This run uses the IHP SG13G2 PDK with a modified .lib file. The gates' delay, capacitance and power values were changed, so the results differ from those of the original IHP SG13G2. The other PDK files (.lef, .gds, wire RC) are unchanged.

### config.mk
export PLATFORM = ihp-sg13g2
export DESIGN_NAME = qdiv_seq
export DESIGN_NICKNAME = d
export VERILOG_FILES = /design/src/rtl/qdiv_seq.sv
export SDC_FILE = /design/constraint.sdc
export NUM_CORES = 1
export LEC_CHECK = 0
export BUFFER_PORTS_ARGS = -buffer_cell sg13g2_buf_2
export CAP_MARGIN = 5
export CORE_AREA = 20 20 132 135
export DETAILED_ROUTE_END_ITERATION = 8
export DIE_AREA = 0 0 152 155
export LIB_FILES = /design/modified/sg13g2_stdcell_typ_1p20V_25C.lib
export PLACE_DENSITY_LB_ADDON = 0.3
export SKIP_CTS_REPAIR_TIMING = 1
export SYNTH_ARGS = -nofsm -noshare
export SYNTH_HDL_FRONTEND = slang
export SYNTH_SLANG_ARGS = --single-unit
### constraint.sdc
create_clock -name clk -period 4 [get_ports clk]
set_clock_uncertainty 0.05 [all_clocks]
set_input_delay 0 -clock clk [delete_from_list [all_inputs] [get_ports clk]]
set_output_delay 0 -clock clk [all_outputs]
set_load 0.01 [all_outputs]
### src/rtl/qdiv_seq.sv
// Sequential Q1.15 sign-magnitude fractional divider (restoring, one quotient bit per cycle).
// Optional macro QDIV_ROUND_EN adds a guard iteration and round-half-up of the magnitude.
module qdiv_seq #(
    parameter int N = 16,
    parameter int Q = N - 1
) (
    input  logic         clk,
    input  logic         rst_n,
    input  logic         start,
    input  logic [N-1:0] dividend,
    input  logic [N-1:0] divisor,
    output logic         busy,
    output logic         done,
    output logic [N-1:0] quotient,
    output logic         ovf,
    output logic         div_by_zero
);

`ifdef QDIV_ROUND_EN
    localparam int ITER = Q + 1;
`else
    localparam int ITER = Q;
`endif
    localparam int CW = $clog2(ITER + 1);

    typedef enum logic [1:0] {
        S_IDLE,
        S_CALC,
        S_DONE
    } state_t;

    state_t          r_state;
    logic [N-1:0]    r_rem;
    logic [Q-1:0]    r_div;
    logic [ITER-2:0] r_acc;
    logic [CW-1:0]   r_cnt;
    logic            r_sign;
    logic            r_busy;
    logic            r_done;
    logic [N-1:0]    r_quot;
    logic            r_ovf;
    logic            r_dbz;

    logic [Q-1:0]    w_a;
    logic [Q-1:0]    w_b;
    logic [N-1:0]    w_rem2;
    logic [N-1:0]    w_divExt;
    logic            w_ge;
    logic [N-1:0]    w_remNext;
    logic [ITER-1:0] w_accNext;
    logic [Q-1:0]    w_mag;

    assign w_a       = dividend[Q-1:0];
    assign w_b       = divisor[Q-1:0];
    assign w_rem2    = r_rem << 1;
    assign w_divExt  = {{(N-Q){1'b0}}, r_div};
    assign w_ge      = (w_rem2 >= w_divExt);
    assign w_remNext = w_ge ? (w_rem2 - w_divExt) : w_rem2;
    assign w_accNext = {r_acc, w_ge};

`ifdef QDIV_ROUND_EN
    // Guard bit is the last quotient bit; adding it to the truncated value rounds half up.
    logic [Q:0] w_sum;
    assign w_sum = {1'b0, w_accNext[ITER-1:1]} + {{Q{1'b0}}, w_accNext[0]};
    assign w_mag = w_sum[Q] ? {Q{1'b1}} : w_sum[Q-1:0];
`else
    assign w_mag = w_accNext;
`endif

    always_ff @(posedge clk or negedge rst_n) begin
        if (!rst_n) begin
            r_state <= S_IDLE;
            r_rem   <= '0;
            r_div   <= '0;
            r_acc   <= '0;
            r_cnt   <= '0;
            r_sign  <= 1'b0;
            r_busy  <= 1'b0;
            r_done  <= 1'b0;
            r_quot  <= '0;
            r_ovf   <= 1'b0;
            r_dbz   <= 1'b0;
        end else begin
            case (r_state)
                S_IDLE: begin
                    r_done <= 1'b0;
                    if (start) begin
                        r_busy <= 1'b1;
                        r_sign <= dividend[N-1] ^ divisor[N-1];
                        r_div  <= w_b;
                        if (w_b == '0) begin
                            // Zero divisor keeps the dividend's own sign; 0/0 yields plain zero.
                            r_dbz   <= 1'b1;
                            r_ovf   <= 1'b0;
                            r_quot  <= (w_a == '0) ? '0 : {dividend[N-1], {Q{1'b1}}};
                            r_done  <= 1'b1;
                            r_state <= S_DONE;
                        end else if (w_a >= w_b) begin
                            r_dbz   <= 1'b0;
                            r_ovf   <= 1'b1;
                            r_quot  <= {dividend[N-1] ^ divisor[N-1], {Q{1'b1}}};
                            r_done  <= 1'b1;
                            r_state <= S_DONE;
                        end else begin
                            r_rem   <= {{(N-Q){1'b0}}, w_a};
                            r_acc   <= '0;
                            r_cnt   <= CW'(ITER - 1);
                            r_state <= S_CALC;
                        end
                    end
                end
                S_CALC: begin
                    r_rem <= w_remNext;
                    r_acc <= w_accNext[ITER-2:0];
                    if (r_cnt == '0) begin
                        r_quot  <= {(w_mag != '0) ? r_sign : 1'b0, w_mag};
                        r_ovf   <= 1'b0;
                        r_dbz   <= 1'b0;
                        r_done  <= 1'b1;
                        r_state <= S_DONE;
                    end else begin
                        r_cnt <= r_cnt - 1'b1;
                    end
                end
                S_DONE: begin
                    r_done  <= 1'b0;
                    r_busy  <= 1'b0;
                    r_state <= S_IDLE;
                end
                default: begin
                    r_done  <= 1'b0;
                    r_busy  <= 1'b0;
                    r_state <= S_IDLE;
                end
            endcase
        end
    end

    assign busy        = r_busy;
    assign done        = r_done;
    assign quotient    = r_quot;
    assign ovf         = r_ovf;
    assign div_by_zero = r_dbz;

endmodule
### ihp-sg13g2_excerpts/config.mk
# Excerpt of ihp-sg13g2/config.mk
# The design's config.mk overrides what is set with ?=.
export DONT_USE_CELLS += \
sg13g2_lgcp_1 \
sg13g2_sighold \
sg13g2_slgcp_1 \
sg13g2_dfrbp_2
export MIN_ROUTING_LAYER    ?= Metal2
export MAX_ROUTING_LAYER    ?= Metal5
### ihp-sg13g2_excerpts/tech.lef
# Excerpt of ihp-sg13g2/lef/sg13g2_tech.lef
LAYER Metal2
  TYPE ROUTING ;
  DIRECTION VERTICAL ;
  PITCH 0.48 ;
  WIDTH 0.20 ;
END Metal2
LAYER Metal3
  TYPE ROUTING ;
  DIRECTION HORIZONTAL ;
  PITCH 0.42 ;
  WIDTH 0.20 ;
END Metal3
LAYER Metal4
  TYPE ROUTING ;
  DIRECTION VERTICAL ;
  PITCH 0.48 ;
  WIDTH 0.20 ;
END Metal4
LAYER Metal5
  TYPE ROUTING ;
  DIRECTION HORIZONTAL ;
  PITCH 0.42 ;
  WIDTH 0.20 ;
END Metal5
# Excerpt of ihp-sg13g2/lef/sg13g2_stdcell.lef
SITE CoreSite
  CLASS CORE ;
  SIZE 0.48 BY 3.78 ;
END CoreSite
### ihp-sg13g2_excerpts/setRC.tcl
# Excerpt of ihp-sg13g2/setRC.tcl
# kohm/um and pF/um, for estimates until the routed wires are extracted.
set_layer_rc -layer Metal2 -resistance 2.53519E-03 -capacitance 1.69121E-04
set_layer_rc -layer Metal3 -resistance 1.54329E-03 -capacitance 1.82832E-04
set_layer_rc -layer Metal4 -resistance 6.31424E-04 -capacitance 1.66454E-04
set_layer_rc -layer Metal5 -resistance 6.84051E-04 -capacitance 8.57431E-05
set_wire_rc -signal -resistance 2.07259E-03 -capacitance 1.73072E-04
set_wire_rc -clock -resistance 2.48603E-03 -capacitance 1.44812E-04
### ihp-sg13g2_excerpts/modified/cells.lib
/* modified .lib (not the original values) */
/* An excerpt, not the whole library; the values are the modified ones that the flow read. Cells:
   for some kinds of gate, the type with the most instances after synthesis (run 1). Some cells of
   the worst setup path after synthesis (run 1) are included. Some of that path's arcs have their
   delay table, with only the index points near the path's slews and loads. Of an arc's conditions,
   only those that set its delay on the path are kept. Further tables are examples, with their first
   few index points only. Other cells, attributes and tables are omitted. */
/* /design/modified/sg13g2_stdcell_typ_1p20V_25C.lib (modified) */
library (sg13g2_stdcell_typ_1p20V_25C) {
  delay_model : table_lookup;
  capacitive_load_unit (1,pf);
  leakage_power_unit : "1pW";
  time_unit : "1ns";
  voltage_unit : "1V";
  input_threshold_pct_fall : 50;
  input_threshold_pct_rise : 50;
  nom_voltage : 1.2;
  output_threshold_pct_fall : 50;
  output_threshold_pct_rise : 50;
  slew_lower_threshold_pct_fall : 20;
  slew_lower_threshold_pct_rise : 20;
  slew_upper_threshold_pct_fall : 80;
  slew_upper_threshold_pct_rise : 80;
  power_lut_template (POWER_7x7ds1) {
    variable_1 : input_transition_time;
    variable_2 : total_output_net_capacitance;
  }
  lu_table_template (TIMING_DELAY_7x7ds1) {
    variable_1 : input_net_transition;
    variable_2 : total_output_net_capacitance;
  }
  power_lut_template (passive_POWER_7x1ds1) {
    variable_1 : input_transition_time;
  }
  cell (sg13g2_a22oi_1) {
    area : 10.8486;
    cell_leakage_power : 180.525;
    pin (Y) {
      direction : "output";
      function : "!((A1*A2)+(B1*B2))";
      timing () {
        related_pin : "A1";
        timing_sense : negative_unate;
        timing_type : combinational;
        cell_rise (TIMING_DELAY_7x7ds1) {
          index_1 ("0.0186, 0.0966");
          index_2 ("0.001, 0.0234");
          values ( \
            "0.0546161, 0.187406", \
            "0.0828483, 0.221045" \
          );
        }
      }
    }
    pin (A1) {
      direction : "input";
      capacitance : 0.00217253;
      rise_capacitance : 0.0021564;
      fall_capacitance : 0.00218865;
    }
    pin (A2) {
      direction : "input";
      capacitance : 0.00216698;
      rise_capacitance : 0.00220294;
      fall_capacitance : 0.00213103;
    }
    pin (B1) {
      direction : "input";
      capacitance : 0.00212651;
      rise_capacitance : 0.00222253;
      fall_capacitance : 0.00203049;
    }
    pin (B2) {
      direction : "input";
      capacitance : 0.00211077;
      rise_capacitance : 0.00215515;
      fall_capacitance : 0.0020664;
    }
  }
  cell (sg13g2_and2_1) {
    area : 9.072;
    cell_leakage_power : 262.835;
    pin (X) {
      direction : "output";
      function : "(A*B)";
      timing () {
        related_pin : "A";
        timing_sense : positive_unate;
        timing_type : combinational;
        cell_rise (TIMING_DELAY_7x7ds1) {
          index_1 ("0.0186, 0.0966");
          index_2 ("0.001, 0.0234, 0.039");
          values ( \
            "0.0649715, 0.13238, 0.175209", \
            "0.0965175, 0.16488, 0.207635" \
          );
        }
      }
    }
    pin (A) {
      direction : "input";
      capacitance : 0.0019832;
      rise_capacitance : 0.00198461;
      fall_capacitance : 0.00198178;
    }
    pin (B) {
      direction : "input";
      capacitance : 0.00197817;
      rise_capacitance : 0.00201981;
      fall_capacitance : 0.00193654;
    }
  }
  cell (sg13g2_buf_1) {
    area : 7.2576;
    cell_leakage_power : 214.015;
    pin (X) {
      direction : "output";
      function : "A";
    }
    pin (A) {
      direction : "input";
      capacitance : 0.00181071;
      rise_capacitance : 0.00183418;
      fall_capacitance : 0.00178724;
    }
  }
  cell (sg13g2_buf_2) {
    area : 9.072;
    pin (X) {
      direction : "output";
      function : "A";
      timing () {
        related_pin : "A";
        timing_sense : positive_unate;
        timing_type : combinational;
        cell_rise (TIMING_DELAY_7x7ds1) {
          index_1 ("0.0966, 0.174, 0.3294");
          index_2 ("0.001, 0.0468");
          values ( \
            "0.0935084, 0.164723", \
            "0.117733, 0.190429", \
            "0.152792, 0.229717" \
          );
        }
      }
    }
    pin (A) {
      direction : "input";
      capacitance : 0.00209541;
      rise_capacitance : 0.0021304;
      fall_capacitance : 0.00206042;
    }
  }
  cell (sg13g2_dfrbpq_1) {
    area : 48.9888;
    cell_leakage_power : 959.77;
    pin (Q) {
      direction : "output";
      function : "IQ";
      timing () {
        related_pin : "CLK";
        timing_sense : non_unate;
        timing_type : rising_edge;
        cell_rise (TIMING_DELAY_7x7ds1) {
          index_1 ("0.0186, 0.0966");
          index_2 ("0.001, 0.0234, 0.039");
          values ( \
            "0.29074, 0.412094, 0.492662", \
            "0.360622, 0.483046, 0.563829" \
          );
        }
      }
    }
    pin (CLK) {
      direction : "input";
      capacitance : 0.00227114;
      rise_capacitance : 0.00243487;
      fall_capacitance : 0.00208012;
      internal_power () {
        rise_power (passive_POWER_7x1ds1) {
          index_1 ("0.0186, 0.0966");
          values ( \
            "0.0104945, 0.0101275" \
          );
        }
      }
    }
    pin (D) {
      direction : "input";
      capacitance : 0.00116409;
      rise_capacitance : 0.00115581;
      fall_capacitance : 0.00117237;
    }
    pin (RESET_B) {
      direction : "input";
      capacitance : 0.00417106;
      rise_capacitance : 0.0041792;
      fall_capacitance : 0.00416427;
    }
    ff (IQ,IQN) {
      clear : "RESET_B'";
      clocked_on : "CLK";
      next_state : "D";
    }
  }
  cell (sg13g2_inv_1) {
    area : 5.4432;
    cell_leakage_power : 74.3438;
    pin (Y) {
      direction : "output";
      function : "!(A)";
      timing () {
        related_pin : "A";
        timing_sense : negative_unate;
        timing_type : combinational;
        cell_rise (TIMING_DELAY_7x7ds1) {
          index_1 ("0.0186, 0.0966, 0.174");
          index_2 ("0.001, 0.0234");
          values ( \
            "0.0269398, 0.111215", \
            "0.0521818, 0.166866", \
            "0.0647917, 0.210949" \
          );
        }
      }
    }
    pin (A) {
      direction : "input";
      capacitance : 0.00189252;
      rise_capacitance : 0.00192667;
      fall_capacitance : 0.00185837;
    }
  }
  cell (sg13g2_mux2_1) {
    area : 18.144;
    cell_leakage_power : 482.824;
    pin (X) {
      direction : "output";
      function : "(!S*A0)+(S*A1)";
      timing () {
        related_pin : "A0";
        timing_sense : positive_unate;
        timing_type : combinational;
        cell_rise (TIMING_DELAY_7x7ds1) {
          index_1 ("0.0186, 0.0966");
          index_2 ("0.001, 0.0234, 0.039");
          values ( \
            "0.143861, 0.272455, 0.353285", \
            "0.208528, 0.337729, 0.418735" \
          );
        }
      }
      internal_power () {
        related_pin : "S";
        rise_power (POWER_7x7ds1) {
          index_1 ("0.0186, 0.0966");
          index_2 ("0.001, 0.0234, 0.039");
          values ( \
            "0.0141598, 0.0147535, 0.0147964", \
            "0.0140173, 0.0145809, 0.014672" \
          );
        }
      }
    }
    pin (A0) {
      direction : "input";
      capacitance : 0.00255811;
      rise_capacitance : 0.00259717;
      fall_capacitance : 0.00251903;
    }
    pin (A1) {
      direction : "input";
      capacitance : 0.00265384;
      rise_capacitance : 0.00269275;
      fall_capacitance : 0.00261493;
    }
    pin (S) {
      direction : "input";
      capacitance : 0.00464629;
      rise_capacitance : 0.00468886;
      fall_capacitance : 0.00460371;
    }
  }
  cell (sg13g2_nand2_1) {
    area : 7.2576;
    cell_leakage_power : 103.994;
    pin (Y) {
      direction : "output";
      function : "!(A*B)";
      timing () {
        related_pin : "A";
        timing_sense : negative_unate;
        timing_type : combinational;
        cell_fall (TIMING_DELAY_7x7ds1) {
          index_1 ("0.0186, 0.0966, 0.174");
          index_2 ("0.001, 0.0234");
          values ( \
            "0.0328627, 0.135315", \
            "0.057695, 0.180503", \
            "0.0716922, 0.219306" \
          );
        }
      }
    }
    pin (A) {
      direction : "input";
      capacitance : 0.00196243;
      rise_capacitance : 0.0019908;
      fall_capacitance : 0.00193407;
    }
    pin (B) {
      direction : "input";
      capacitance : 0.00202512;
      rise_capacitance : 0.0021053;
      fall_capacitance : 0.00194494;
    }
  }
  cell (sg13g2_nor2b_1) {
    area : 9.072;
    cell_leakage_power : 173.243;
    pin (Y) {
      direction : "output";
      function : "!(A+!B_N)";
    }
    pin (A) {
      direction : "input";
      capacitance : 0.00277731;
      rise_capacitance : 0.00284751;
      fall_capacitance : 0.0027071;
    }
    pin (B_N) {
      direction : "input";
      capacitance : 0.00215263;
      rise_capacitance : 0.00218132;
      fall_capacitance : 0.00212395;
    }
  }
  cell (sg13g2_nor3_1) {
    area : 9.072;
    pin (Y) {
      direction : "output";
      function : "!(A+B+C)";
      timing () {
        related_pin : "B";
        timing_sense : negative_unate;
        timing_type : combinational;
        cell_fall (TIMING_DELAY_7x7ds1) {
          index_1 ("0.0186, 0.0966, 0.174");
          index_2 ("0.001, 0.0234, 0.039");
          values ( \
            "0.049522, 0.139027, 0.199384", \
            "0.10051, 0.223381, 0.288192", \
            "0.129209, 0.287256, 0.363166" \
          );
        }
      }
    }
    pin (A) {
      direction : "input";
      capacitance : 0.00286043;
      rise_capacitance : 0.00282162;
      fall_capacitance : 0.00289923;
    }
    pin (B) {
      direction : "input";
      capacitance : 0.00287115;
      rise_capacitance : 0.00286202;
      fall_capacitance : 0.00288029;
    }
    pin (C) {
      direction : "input";
      capacitance : 0.00275382;
      rise_capacitance : 0.00282737;
      fall_capacitance : 0.00268027;
    }
  }
  cell (sg13g2_o21ai_1) {
    area : 9.072;
    cell_leakage_power : 201.358;
    pin (Y) {
      direction : "output";
      function : "!((A1+A2)*B1)";
      timing () {
        related_pin : "A1";
        timing_sense : negative_unate;
        timing_type : combinational;
        cell_rise (TIMING_DELAY_7x7ds1) {
          index_1 ("0.0966, 0.174, 0.3294");
          index_2 ("0.001, 0.0234");
          values ( \
            "0.174487, 0.468539", \
            "0.208408, 0.51929", \
            "0.256529, 0.612173" \
          );
        }
      }
      internal_power () {
        related_pin : "B1";
        rise_power (POWER_7x7ds1) {
          index_1 ("0.0186, 0.0966");
          index_2 ("0.001, 0.0234, 0.039");
          values ( \
            "0.00284813, 0.00371182, 0.003699", \
            "0.0025902, 0.00331488, 0.00338042" \
          );
        }
      }
    }
    pin (A1) {
      direction : "input";
      capacitance : 0.00330412;
      rise_capacitance : 0.0033949;
      fall_capacitance : 0.00321334;
    }
    pin (A2) {
      direction : "input";
      capacitance : 0.00327379;
      rise_capacitance : 0.00345699;
      fall_capacitance : 0.00309059;
    }
    pin (B1) {
      direction : "input";
      capacitance : 0.00314544;
      rise_capacitance : 0.00323363;
      fall_capacitance : 0.00305725;
    }
  }
  cell (sg13g2_or2_1) {
    area : 9.072;
    cell_leakage_power : 190.726;
    pin (X) {
      direction : "output";
      function : "(A+B)";
    }
    pin (A) {
      direction : "input";
      capacitance : 0.001975;
      rise_capacitance : 0.00196744;
      fall_capacitance : 0.00198255;
    }
    pin (B) {
      direction : "input";
      capacitance : 0.0018377;
      rise_capacitance : 0.00187917;
      fall_capacitance : 0.00179622;
    }
  }
  cell (sg13g2_or4_1) {
    area : 14.5152;
    pin (X) {
      direction : "output";
      function : "(A+B+C+D)";
      timing () {
        related_pin : "C";
        timing_sense : positive_unate;
        timing_type : combinational;
        cell_fall (TIMING_DELAY_7x7ds1) {
          index_1 ("0.0186, 0.0966");
          index_2 ("0.001, 0.0234");
          values ( \
            "0.24437, 0.371729", \
            "0.282042, 0.41034" \
          );
        }
      }
    }
    pin (A) {
      direction : "input";
      capacitance : 0.00207028;
      rise_capacitance : 0.00208082;
      fall_capacitance : 0.00205974;
    }
    pin (B) {
      direction : "input";
      capacitance : 0.00199772;
      rise_capacitance : 0.0020258;
      fall_capacitance : 0.00196965;
    }
    pin (C) {
      direction : "input";
      capacitance : 0.00197151;
      rise_capacitance : 0.0020123;
      fall_capacitance : 0.00193074;
    }
    pin (D) {
      direction : "input";
      capacitance : 0.00190583;
      rise_capacitance : 0.00198926;
      fall_capacitance : 0.00182241;
    }
  }
  cell (sg13g2_xnor2_1) {
    area : 14.5152;
    cell_leakage_power : 185.029;
    pin (Y) {
      direction : "output";
      function : "!(A^B)";
    }
    pin (A) {
      direction : "input";
      capacitance : 0.00494718;
      rise_capacitance : 0.00497638;
      fall_capacitance : 0.00491797;
    }
    pin (B) {
      direction : "input";
      capacitance : 0.00447771;
      rise_capacitance : 0.00449646;
      fall_capacitance : 0.00445897;
    }
  }
  cell (sg13g2_xor2_1) {
    area : 14.5152;
    pin (X) {
      direction : "output";
      function : "(A^B)";
      timing () {
        related_pin : "B";
        timing_sense : positive_unate;
        timing_type : combinational;
        when : "!A";
        cell_fall (TIMING_DELAY_7x7ds1) {
          index_1 ("0.0186, 0.0966, 0.174");
          index_2 ("0.001, 0.0234");
          values ( \
            "0.123066, 0.215652", \
            "0.170511, 0.265292", \
            "0.202818, 0.299984" \
          );
        }
      }
    }
    pin (A) {
      direction : "input";
      capacitance : 0.00505584;
      rise_capacitance : 0.00511601;
      fall_capacitance : 0.00499565;
    }
    pin (B) {
      direction : "input";
      capacitance : 0.00451934;
      rise_capacitance : 0.00459076;
      fall_capacitance : 0.00444792;
    }
  }
}
Results with the modified .lib:
The excerpt's cells in the synthesized netlist (run 1)
Instances and area
  dfrbpq_1: number 71, total area 3478.2 um^2
  inv_1: number 57, total area 310.3 um^2
  nand2_1: number 49, total area 355.6 um^2
  o21ai_1: number 41, total area 372.0 um^2
  a22oi_1: number 34, total area 368.9 um^2
  nor2b_1: number 28, total area 254.0 um^2
  mux2_1: number 23, total area 417.3 um^2
  xnor2_1: number 21, total area 304.8 um^2
  buf_1: number 20, total area 145.2 um^2
  nor3_1: number 12, total area 108.9 um^2
  xor2_1: number 8, total area 116.1 um^2
  buf_2: number 8, total area 72.6 um^2
  or2_1: number 5, total area 45.4 um^2
  and2_1: number 4, total area 36.3 um^2
  or4_1: number 2, total area 29.0 um^2
  other types (19): number 127, total area 1420.7 um^2
  all cells: number 510, total area 7835.1 um^2

Slew, load and delay along the worst setup path after synthesis (run 1)
Ideal clock, no wire load.
Start of the path
  kind: flip-flop to flip-flop
  launch clock arrival: 0.0000 ns
Arc by arc
  dfrbpq_1: pins CLK to Q, transitions rise to rise, slew at the input 0.0000 ns, fanout 5, load 0.0152 pF, cell delay 0.3507 ns, arrival at the output 0.3507 ns
  nor2b_2: pins B_N to Y, transitions rise to rise, slew at the input 0.1331 ns, fanout 2, load 0.0044 pF, cell delay 0.2508 ns, arrival at the output 0.6015 ns
  nor3_1: pins B to Y, transitions rise to fall, slew at the input 0.0932 ns, fanout 2, load 0.0047 pF, cell delay 0.1186 ns, arrival at the output 0.7201 ns
  or4_1: pins C to X, transitions fall to fall, slew at the input 0.0772 ns, fanout 1, load 0.0021 pF, cell delay 0.2787 ns, arrival at the output 0.9989 ns
  buf_2: pins A to X, transitions fall to fall, slew at the input 0.0577 ns, fanout 5, load 0.0174 pF, cell delay 0.1015 ns, arrival at the output 1.1004 ns
  nor2_1: pins B to Y, transitions fall to rise, slew at the input 0.0406 ns, fanout 1, load 0.0034 pF, cell delay 0.1021 ns, arrival at the output 1.2025 ns
  o21ai_1: pins A1 to Y, transitions rise to fall, slew at the input 0.0920 ns, fanout 2, load 0.0053 pF, cell delay 0.1671 ns, arrival at the output 1.3696 ns
  o21ai_1: pins A1 to Y, transitions fall to rise, slew at the input 0.1054 ns, fanout 1, load 0.0021 pF, cell delay 0.1933 ns, arrival at the output 1.5628 ns
  buf_2: pins A to X, transitions rise to rise, slew at the input 0.1230 ns, fanout 7, load 0.0189 pF, cell delay 0.1298 ns, arrival at the output 1.6926 ns
  nand2_1: pins A to Y, transitions rise to fall, slew at the input 0.0532 ns, fanout 1, load 0.0044 pF, cell delay 0.0610 ns, arrival at the output 1.7537 ns
  xor2_1: pins B to X, transitions fall to fall, slew at the input 0.0483 ns, fanout 1, load 0.0031 pF, cell delay 0.1498 ns, arrival at the output 1.9035 ns
  o21ai_1: pins A2 to Y, transitions fall to rise, slew at the input 0.0677 ns, fanout 1, load 0.0012 pF, cell delay 0.1430 ns, arrival at the output 2.0465 ns
At the end point
  arrival: 2.0465 ns
  required time: 3.6845 ns
  path slack: 1.6380 ns

Results with the modified .lib:
==> results by group, run 1 <==
Outcome
  – Outcome: finished with violations
  – Failing checks: hold timing, fanout limit

STA
  – Max-fanout violation count: 1
  – Setup TNS: 0 ns
  – Post-layout min period: 3.07 ns
  – Period utilization: 76.9%
  – Hold WS: -0.00553 ns
  – Slew headroom: 72.2%
  – Hold Violations, Final: 1
  – Fmax: 0.325 GHz
  – Worst-Margin Slew: 0.697 ns
  – Final setup fails: 0
  – RSZ-0062 raised after global routing: no
  – Slew Limit Fails: 0

Critical path
  – CP endpoint kind: flop
  – CP max FO: 8
  – Crit path kind: reg -> reg
  – Crit-path cells: nor2_1, or4_1, a221oi_1, nor2_1, o21ai_1, o21ai_1, buf_1, nand2_1, xnor2_1, a21oi_1
  – R2r worst-path depth: 10
  – R2R setup slack: 0.93 ns
  – Slowest CP cell: a221oi_1
  – Reg2reg start: r_div[0]
  – R2r endpoint: r_rem[11]
  – Critical Path Max Stage Delay: 0.44 ns
  – Worst Path Required: 3.97 ns
  – CP arrival: 3.04 ns
  – CP Launch Type: flop

Synthesis
  – YS warnings: 1
  – Sequential area share after synthesis: 44.4%
  – Count leader, synth: dfrbpq_1
  – Syn nets: 545
  – Ys flop type: dfrbpq_1
  – Synth top cells by count: dfrbpq_1, inv_1, nand2_1
  – Top post-synthesis cells by area: dfrbpq_1, mux2_1, o21ai_1
  – Avg Inst Size Synth: 15.4 um2
  – Syn Inst Count: 510
  – Seq cells post-synth: 71
  – Yosys top cell by area: dfrbpq_1
  – Mapped Area: 0.00784 mm2
  – Yosys cell types: 34
  – Synth top area share: 44.4%

Floorplan
  – Die Y-Extent: 155 um
  – Initial core utilization: 63.9%
  – Chip Width: 152 um
  – # IOs: 55
  – Die area: 0.0236 mm2
  – Core Area: 0.0123 mm2
  – Site Rows: 29
  – Well Taps: 0

Cells and area
  – Final Core Density: 72.4%
  – Ratio of cells with drive above 1 in the final layout: 15.2%
  – Layout area overhead: 13.2%
  – Antenna cells: 0
  – Final nets: 628

Power and ir drop
  – Cell area power density: 400 mW/mm2
  – Combinational share of power: 41.0%
  – Sw frac: 28.9%
  – VDD IR max: 9.16 mV
  – Clock power share: 17.3%
  – Psw: 1.02 mW
  – Leak: 342 nW
  – Sequential share of power: 41.7%
  – Internal power: 2.52 mW

Clock tree
  – Clk sinks: 71
  – Worst-skew pair later-pin latency: 0.30 ns
  – Htree depth: 4
  – Clock tree buffer depth: 2
  – Root Buffer: buf_4
  – TritonCTS buffer count: 17
  – Clock-pin slew on the worst setup and hold paths: 0.03 ns
  – CTS tree: done

Global route
  – First-pass GRT wire length: 25.6 mm
  – Initial antenna violation count: 0
  – Congestion Overflow GR: 0
  – Global-route usage over all layers: 9.59%
  – Vias in the first global route: 3,845
  – Largest net degree at the start of global routing: 17

Worst hold path
  – Hold path endpoint: r_sign
  – Hold crit path type: in -> reg
  – Hold Startpoint: divisor[15]
  – Hold depth: 3

Drt
  – Drt wl/cell: 27.4 um
  – Detail Route Antenna Nets: 0
  – Via/cell ratio: 6.73
  – Final wirelength: 16.4 mm
  – Initial DRC Count: 412
  – Via count: 4,035
  – Router iterations before antenna repair: 5
  – Drt drc: 0

Place
  – Port Buffers: 54
  – HPWL Detailed: 12.7 mm
  – GPL Wtd Cong: 0.539

Flow run
  – Max cap viols: 0
[per-stage QoR]
| stage | total power, mW | hold slack, ns | instance area, um2 | std cells | worst slack [ns] |
|---|---|---|---|---|---|
| floorplan | 2.62 | 0.113 | 7840 | 510 | 1.64 |
| global placement | 2.83 | 0.207 | 8220 | 563 | 1.03 |
| detailed placement | 2.89 | 0.223 | 8220 | 563 | 1.03 |
| CTS | 3.53 | -0.0966 | 8690 | 589 | 0.999 |
| global route | 3.74 | 0.00337 | 8870 | 600 | 0.657 |
| finish | 3.55 | -0.00553 | 8870 | 600 | 0.926 |
[cell type report]
| type | count | area, um2 |
|---|---|---|
| multi-input combinational | 347 | 3690 |
| sequential | 71 | 3480 |
| fill | 574 | 3390 |
| timing repair buffer | 99 | 920 |
| clock buffer | 26 | 474 |
| inverter | 57 | 310 |
[per-layer routing]
metal / track usage (%) / vias to the layer above / routed length (um) / share of wire [%]
Metal5: 0 / - / 22 / 0.13
Metal4: 0.198 / 2 / 1090 / 6.7
Metal3: 14.2 / 201 / 6930 / 42
Metal2: 25.4 / 1875 / 8380 / 51
Metal1: - / 1957 / - / -
[logic make-up (layout without fill, tap and decap cells)]
logic type                after synthesis  count (layout)  synth area share (%)
xor gates and xnor gates               29              29                  5.37
DFF                                    71              71                  44.4
buffers and inverters                  92             182                  8.55
AOI/OAI and AO/OA                     107             107                  14.6
muxes                                  23              23                  5.33
and+or+nand+nor                       188             188                  21.8
[cells in the final DEF, fill, tap and decap left out, drive strengths merged]
cell type and n:
xnor2 21, dlygate4sd3 11, nand2 49, nor2 23
mux2 23, o21ai 41, and2 4, xor2 8
or3 1, and4 1, or2 5, a221oi 11
and3 1, a21oi 7, a22oi 34, nand4 3
buf 114, nand3 9, nor3 14, or4 2
nor2b 32, nor4 15, dfrbpq 71, inv 57
nand3b 6, nand2b 23, a21o 14
[registers in the layout, indices dropped and copies added, names as in the netlist]
| signal | cells |
|---|---|
| r_acc | 14 |
| r_state | 2 |
| r_sign | 1 |
| div_by_zero | 1 |
| quotient | 16 |
| busy | 1 |
| r_div | 15 |
| done | 1 |
| ovf | 1 |
| r_rem | 15 |
| r_cnt | 4 |
[critical path, delay by kind of cell, from the launching register on]
kind            cells  cell delay [ns]
compound gates      4             1.10
simple gates        4             0.81
flops               1             0.43
buf+inv             1             0.21
xor+xnor            1             0.19
[how the worst max path moves through the flow]
| stage | endpoint | start | cells past startpoint | slack (ns) |
|---|---|---|---|---|
| 6_report | r_rem[11] | r_div[0] | 10 | 0.93 |
| 5_1_grt | r_rem[12] | r_div[0] | 10 | 0.66 |
| 4_1_cts | r_rem[11] | r_rem[0] | 10 | 1.0 |
| 3_5_place_dp | r_rem[12] | r_rem[0] | 10 | 1.03 |
| 3_3_place_gp | r_rem[11] | r_div[0] | 9 | 1.03 |
| 2_1_floorplan | r_rem[12] | r_rem[6] | 11 | 1.64 |
[power by group through the flow]
stage                     registers (mW)  logic (mW)  clock network (mW)
after global placement              1.47        1.36                   0
final                               1.48        1.45               0.613
after global routing                1.51        1.58               0.650
after detailed placement            1.48        1.41                   0
after floorplan                     1.40        1.23                   0
after CTS                           1.48        1.43               0.620
No activity file was read; power rests on OpenSTA's default activity.
==> run 2, diff against run 1 <==
--- a/config.mk
+++ b/config.mk
@@ -5,11 +5,12 @@
 export SDC_FILE = /design/constraint.sdc
 export NUM_CORES = 1
 export LEC_CHECK = 0
+export ABC_AREA = 1
 export BUFFER_PORTS_ARGS = -buffer_cell sg13g2_buf_2
 export CAP_MARGIN = 5
-export CORE_AREA = 20 20 132 135
+export CORE_AREA = 20 20 137 140
 export DETAILED_ROUTE_END_ITERATION = 8
-export DIE_AREA = 0 0 152 155
+export DIE_AREA = 0 0 157 160
 export LIB_FILES = /design/modified/sg13g2_stdcell_typ_1p20V_25C.lib
 export PLACE_DENSITY_LB_ADDON = 0.3
 export SKIP_CTS_REPAIR_TIMING = 1
==> constraint.sdc (replaced) <==
create_clock -name clk -period 3.2 [get_ports clk]
set_clock_uncertainty 0.05 [all_clocks]
set_input_delay 0 -clock clk [delete_from_list [all_inputs] [get_ports clk]]
set_output_delay 0 -clock clk [all_outputs]
set_load 0.01 [all_outputs]
Results with the modified .lib:
==> results by group, run 2 <==
Outcome
  – Outcome: finished with violations
  – Failing checks: fanout limit

Synthesis
  – Top post-synthesis cells by area: dfrbpq_1, nand2_1, nand3_1
  – Mapped Area: 0.00783 mm2 (-0.12%)
  – YS warnings: 1 (unchanged)
  – Yosys top cell by area: dfrbpq_1
  – Sequential area share after synthesis: 44.4% (+0.047 points)
  – Synth top cells by count: nand2_1, inv_1, dfrbpq_1
  – Synth top area share: 44.4% (+0.047 points)
  – Ys flop type: dfrbpq_1
  – Count leader, synth: nand2_1
  – Yosys cell types: 27 (-21%)
  – Seq cells post-synth: 71 (unchanged)
  – Syn nets: 633 (+16%)
  – Avg Inst Size Synth: 13.1 um2 (-15%)
  – Syn Inst Count: 598 (+17%)

Worst hold path
  – Hold Startpoint: dividend[6]
  – Hold crit path type: in -> reg
  – Hold path endpoint: r_rem[6]
  – Hold depth: 5 (+2)

Cells and area
  – Layout area overhead: 16.3%
  – Most frequent cells in the layout: nand2_1, inv_1, dfrbpq_1, nand3_1, buf_2
  – Max reg flops: 16 (unchanged)
  – Final nets: 735 (+17%)
  – Ratio of cells with drive above 1 in the final layout: 14.7% (-0.46 points)
  – Commonest non-fill, non-tap cell in the layout: nand2_1
  – Final Core Density: 66.6% (-5.8 points)
  – Antenna cells: 0 (unchanged)

Clock tree
  – Root Buffer: buf_4
  – Clk sinks: 71 (unchanged)
  – TritonCTS buffer count: 17 (unchanged)
  – Worst-skew pair later-pin latency: 0.31 ns (about the same)
  – CTS tree: done
  – Clock tree buffer depth: 2 (unchanged)
  – Clock-pin slew on the worst setup and hold paths: 0.03 ns (about the same)
  – Htree depth: 4 (unchanged)

Global route
  – First-pass GRT wire length: 25.2 mm (-1.6%)
  – Largest net degree at the start of global routing: 17 (unchanged)
  – Initial antenna violation count: 0 (unchanged)
  – Congestion Overflow GR: 0 (unchanged)
  – Vias in the first global route: 4,122 (+7.2%)
  – Global-route usage over all layers: 8.85% (-0.74 points)

STA
  – Hold WS: 0.0114 ns (+0.0169 ns)
  – Fmax: 0.406 GHz (+25%)
  – Hold Violations, Final: 0 (-1)
  – Slew headroom: 86.8% (+15 points)
  – Post-layout min period: 2.46 ns (-0.611 ns)
  – Setup ws final: 0.737 ns (-0.189 ns)
  – Period utilization: 77.0% (+0.12 points)
  – Max-fanout violation count: 1 (unchanged)
  – Final setup fails: 0 (unchanged)
  – RSZ-0062 raised after global routing: no
  – Setup TNS: 0 ns (unchanged)
  – Slew Limit Fails: 0 (unchanged)
  – Worst-Margin Slew: 0.332 ns (-0.365 ns)

Critical path
  – Crit-path cells: xnor2_1, nand2_2, nand2_2, nand2_2, nand2_2, nand2_2, nand2_2, nand2_2, nand3_1, nand3_1, nand2_2, nand2_2, nand2_2, nand2_2, nand2_2, nand3_1, nand2_2, nand3_1, nand2_2, buf_1, nand2_1, nand3_1, a21oi_1
  – CP endpoint kind: flop
  – CP max FO: 7 (-1)
  – Slowest CP cell: dfrbpq_1
  – Most used cell, CP: nand2_2
  – Worst Path Required: 3.24 ns (-0.73 ns)
  – Reg2reg start: r_rem[1]
  – R2r worst-path depth: 23 (+13)
  – R2r endpoint: r_rem[1]
  – CP arrival: 2.50 ns (-0.54 ns)
  – Crit path kind: reg -> reg
  – CP Buf/Inv Count: 1 (unchanged)
  – R2R setup slack: 0.74 ns (-0.19 ns)
  – Crit-path leading delay family: simple AND/OR/NAND/NOR gates
  – CP Launch Type: flop
  – Critical Path Max Stage Delay: 0.37 ns (-0.07 ns)

Power and ir drop
  – Leak: 408 nW (+19%)
  – VDD IR max: 9.47 mV (+3.4%)
  – Cell area power density: 439 mW/mm2 (+9.9%)

Floorplan
  – # IOs: 55 (unchanged)
  – Initial core utilization: 57.3% (-6.7 points)
  – Well Taps: 0 (unchanged)
  – Die area: 0.0251 mm2 (+6.6%)
  – Chip Width: 157 um (+3.3%)
  – Site Rows: 31 (+6.9%)
  – Core Area: 0.0137 mm2 (+11%)
  – Die Y-Extent: 160 um (+3.2%)

Place
  – Setup WS pre-CTS: 0.783 ns (-0.249 ns)
  – GPL Wtd Cong: 0.531 (-1.5%)
  – Port Buffers: 54 (unchanged)
  – HPWL Detailed: 12.2 mm (-3.6%)

Drt
  – Final wirelength: 15.8 mm (-3.5%)
  – Drt wl/cell: 22.4 um (-18%)
  – Drt drc: 0 (unchanged)
  – Via count: 4,139 (+2.6%)
  – Router iterations before antenna repair: 4 (-1)
  – WL Metal3: 6.58 mm (-5.0%)
  – Initial DRC Count: 306 (-26%)
  – WL Metal4: 794 um (-27%)
  – Via/cell ratio: 5.85 (-13%)
  – Detail Route Antenna Nets: 0 (unchanged)
  – WL Metal2: 8.45 mm (+0.85%)

Flow run
  – Max cap viols: 0 (unchanged)
-- run 2: cell types whose count changed after synthesis, sizes merged, moves of 15 or more --
| cell | delta |
|---|---|
| a21oi | +36 |
| a22oi | -19 |
| o21ai | -20 |
| nand2 | +130 |
| inv | +50 |
| nor4 | -15 |
| mux2 | -22 |
| nor2b | -31 |
| nor2 | -21 |
| nand3 | +58 |
-- run 2: worst max path at each step --
stage,startpoint,end,slack [ns],cells after the start
2_1_floorplan,r_rem[1],r_rem[14],1.13,25
3_3_place_gp,r_rem[1],r_rem[1],0.89,23
3_5_place_dp,r_rem[1],r_rem[2],0.78,23
4_1_cts,r_rem[1],r_rem[1],0.76,23
5_1_grt,r_rem[1],r_rem[1],0.43,23
6_report,r_rem[1],r_rem[1],0.74,23
-- run 2: logic make-up (layout without fill, tap and decap cells) --
logic type / count (synthesis) / after routing / share of synthesized area [%]
multiplexers: 1 / 1 / 0.232
flip-flops: 71 / 71 / 44.4
buffers and inverters: 133 / 242 / 10.8
AO/OA/AOI/OAI: 81 / 81 / 9.89
XOR/XNOR: 16 / 16 / 2.97
AND/OR/NAND/NOR: 296 / 296 / 31.7
-- run 2: final cells by class --
class                   count  area (um2)
inverters                 107         591
clock buffers              26         474
flip-flops and latches     71        3480
multi-input cells         394        3510
fillers                   699        4570
repair buffers            109        1050
-- run 2: stage by stage --
stage               instance area (um2)  total power [mW]  instances
detailed placement                 8330              3.21        663
floorplan                          7830              2.84        598
global route                       9100              4.29        707
global placement                   8330              3.16        663
finish                             9100              4.00        707
CTS                                8810              3.99        689
-- run 2: routing by layer --
layer   share of wire (%)  global-route usage (%)  vias to the layer above
Metal5               0.11                       0                        -
Metal4                5.0                  0.0716                        2
Metal3                 42                    13.4                      140
Metal1                  -                       -                     2159
Metal2                 53                    22.9                     1838
-- run 2: report_power, final --
group          total [mW]  switching [mW]  internal, mW
logic                1.51           0.799         0.706
clock network       0.762           0.214         0.548
registers            1.73           0.134          1.60
total                4.00            1.15          2.85
-- run 2: tightest hold or removal path, cell delays in order --
cell and delay, ns:
buf_2 0.08, nand2_1 0.04, nand3_1 0.08, inv_1 0.05, a21oi_1 0.06
==> run 3, diff against run 2 <==
==> constraint.sdc (replaced) <==
create_clock -name clk -period 2.5 [get_ports clk]
set_clock_uncertainty 0.05 [all_clocks]
set_input_delay 0 -clock clk [delete_from_list [all_inputs] [get_ports clk]]
set_output_delay 0 -clock clk [all_outputs]
set_load 0.01 [all_outputs]
Results with the modified .lib:
==> results by group, run 3 (synthesis results as in run 2) <==
Critical path
  – CP Launch Type: flop
  – CP endpoint kind: flop
  – Worst Path Required: 2.52 ns (-0.72 ns)
  – Crit path kind: reg -> reg
  – CP arrival: 2.36 ns (-0.14 ns)
  – CP max FO: 8 (+1)

Drt
  – WL Metal2: 8.49 mm (+0.52%)
  – WL Metal4: 702 um (-12%)
  – Via/cell ratio: 5.86 (about the same)
  – Router iterations before antenna repair: 4 (unchanged)
  – Initial DRC Count: 259 (-15%)
  – Drt drc: 0 (unchanged)
  – WL Metal3: 6.76 mm (+2.8%)
  – Via count: 4,204 (+1.6%)
  – Drt wl/cell: 22.2 um (-0.80%)
  – Final wirelength: 16.0 mm (+0.75%)
  – Detail Route Antenna Nets: 0 (unchanged)

Place
  – HPWL Detailed: 12.4 mm (+1.9%)
  – GPL Wtd Cong: 0.530 (-0.28%)
  – # placed instances: 665 (+0.30%)
  – Port Buffers: 54 (unchanged)

Outcome
  – Failing checks: hold timing, fanout limit
  – Outcome: finished with violations

Flow run
  – Max cap viols: 0 (unchanged)

Clock tree
  – Htree depth: 4 (unchanged)
  – Worst-skew pair later-pin latency: 0.31 ns (about the same)
  – Clock tree buffer depth: 2 (unchanged)
  – Clk sinks: 71 (unchanged)
  – Clock-pin slew on the worst setup and hold paths: 0.03 ns (about the same)
  – Root Buffer: buf_4
  – CTS tree: done
  – TritonCTS buffer count: 17 (unchanged)

Floorplan
  – Die area: 0.0251 mm2 (unchanged)
  – Die Y-Extent: 160 um (unchanged)
  – Site Rows: 31 (unchanged)
  – Initial core utilization: 57.3% (unchanged)
  – Chip Width: 157 um (unchanged)
  – # IOs: 55 (unchanged)
  – Well Taps: 0 (unchanged)
  – Core Area: 0.0137 mm2 (unchanged)

Global route
  – Congestion Overflow GR: 0 (unchanged)
  – Vias in the first global route: 4,155 (+0.80%)
  – Initial antenna violation count: 0 (unchanged)
  – First-pass GRT wire length: 25.5 mm (+1.5%)
  – Global-route usage over all layers: 8.87% (+0.020 points)
  – Largest net degree at the start of global routing: 17 (unchanged)

STA
  – Period utilization: 93.4% (+16 points)
  – Slew headroom: 87.3% (+0.55 points)
  – RSZ-0062 raised after global routing: yes
  – Max-fanout violation count: 1 (unchanged)
  – Setup TNS: 0 ns (unchanged)
  – Slew Limit Fails: 0 (unchanged)
  – Post-layout min period: 2.34 ns (-0.128 ns)
  – Fmax: 0.428 GHz (+5.5%)
  – Final setup fails: 0 (unchanged)
  – Hold Violations, Final: 3 (+3)
  – Hold WS: -0.0124 ns (-0.0238 ns)
  – Worst-Margin Slew: 0.318 ns (-0.0137 ns)

Cells and area
  – Layout area overhead: 17.4%
  – Commonest non-fill, non-tap cell in the layout: nand2_1
  – Antenna cells: 0 (unchanged)
  – Final nets: 746 (+1.5%)
  – Layout Cells excl Fill: 718 (+1.6%)
  – Ratio of cells with drive above 1 in the final layout: 16.2% (+1.4 points)
  – Max reg flops: 16 (unchanged)
  – Most frequent cells in the layout: nand2_1, inv_1, nand3_1, dfrbpq_1, buf_2

Power and ir drop
  – Cell area power density: 578 mW/mm2 (+32%)
  – Leak: 406 nW (-0.34%)
  – VDD IR max: 10.0 mV (+5.7%)

Worst hold path
  – Hold crit path type: in -> reg
-- run 3: changes by cell type in the layout (fill, tap and decap cells not counted), sizes merged --
cell         change
buf             +16
dlygate4sd3      -5
-- run 3: worst max-delay path, stage by stage, from the launching register on --
cell and delay [ns]:
dfrbpq_2 0.37, xnor2_1 0.19, nand2_2 0.08, nand2_2 0.05, nand2_2 0.04, nand2_2 0.04, nand2_2 0.05, nand2_2 0.05
nand2_2 0.05, nand3_1 0.05, nand3_1 0.10, nand2_2 0.06, nand2_2 0.05, nand2_2 0.04, nand2_2 0.05, nand2_2 0.03
nand3_1 0.10, nand2_2 0.08, nand3_1 0.12, buf_2 0.12, buf_4 0.09, nand3_1 0.04, nand3_1 0.13, a21oi_2 0.09
-- run 3: final timing paths --
| path | startpoint | to | slack, ns | depth (start not counted) |
|---|---|---|---|---|
| min in group asynchronous | rst_n | quotient[7] | 0.34 | 2 |
| max in group asynchronous | rst_n | r_rem[9] | 1.38 | 5 |
| worst max-delay path | r_rem[1] | r_rem[9] | 0.16 | 23 |
| worst min-delay path | dividend[13] | r_rem[13] | -0.01 | 5 |
| worst min register to register | quotient[15] | quotient[15] | 0.42 | 2 |
| worst max register to register | r_rem[1] | r_rem[9] | 0.16 | 23 |
-- run 3: cell type report --
class,count,area (um2)
fill,697,4480
sequential,71,3490
clock buffer,26,474
multi-input combinational,394,3520
inverter,107,595
timing repair buffer,120,1120
-- run 3: per-stage QoR --
stage / total power, mW / instance area [um2] / util (%) / setup slack (ns)
floorplan: 3.63 / 7830 / - / 0.425
global placement: 4.06 / 8350 / 61.1 / 0.208
detailed placement: 4.13 / 8350 / 61.1 / 0.0600
CTS: 5.12 / 8820 / 64.5 / 0.0199
global route: 5.69 / 9190 / 67.2 / -0.0719
finish: 5.31 / 9190 / 67.2 / 0.165
-- run 3: per-layer routing --
| layer | GRT usage, % | share of wire [%] |
|---|---|---|
| Metal2 | 22.3 | 53 |
| Metal5 | 0 | 0.013 |
| Metal3 | 14.0 | 42 |
| Metal4 | 0 | 4.4 |
-- run 3: report_power, final --
group          internal, mW  switching [mW]
Sequential             2.05           0.172
Clock                 0.701           0.277
Combinational          1.03            1.08
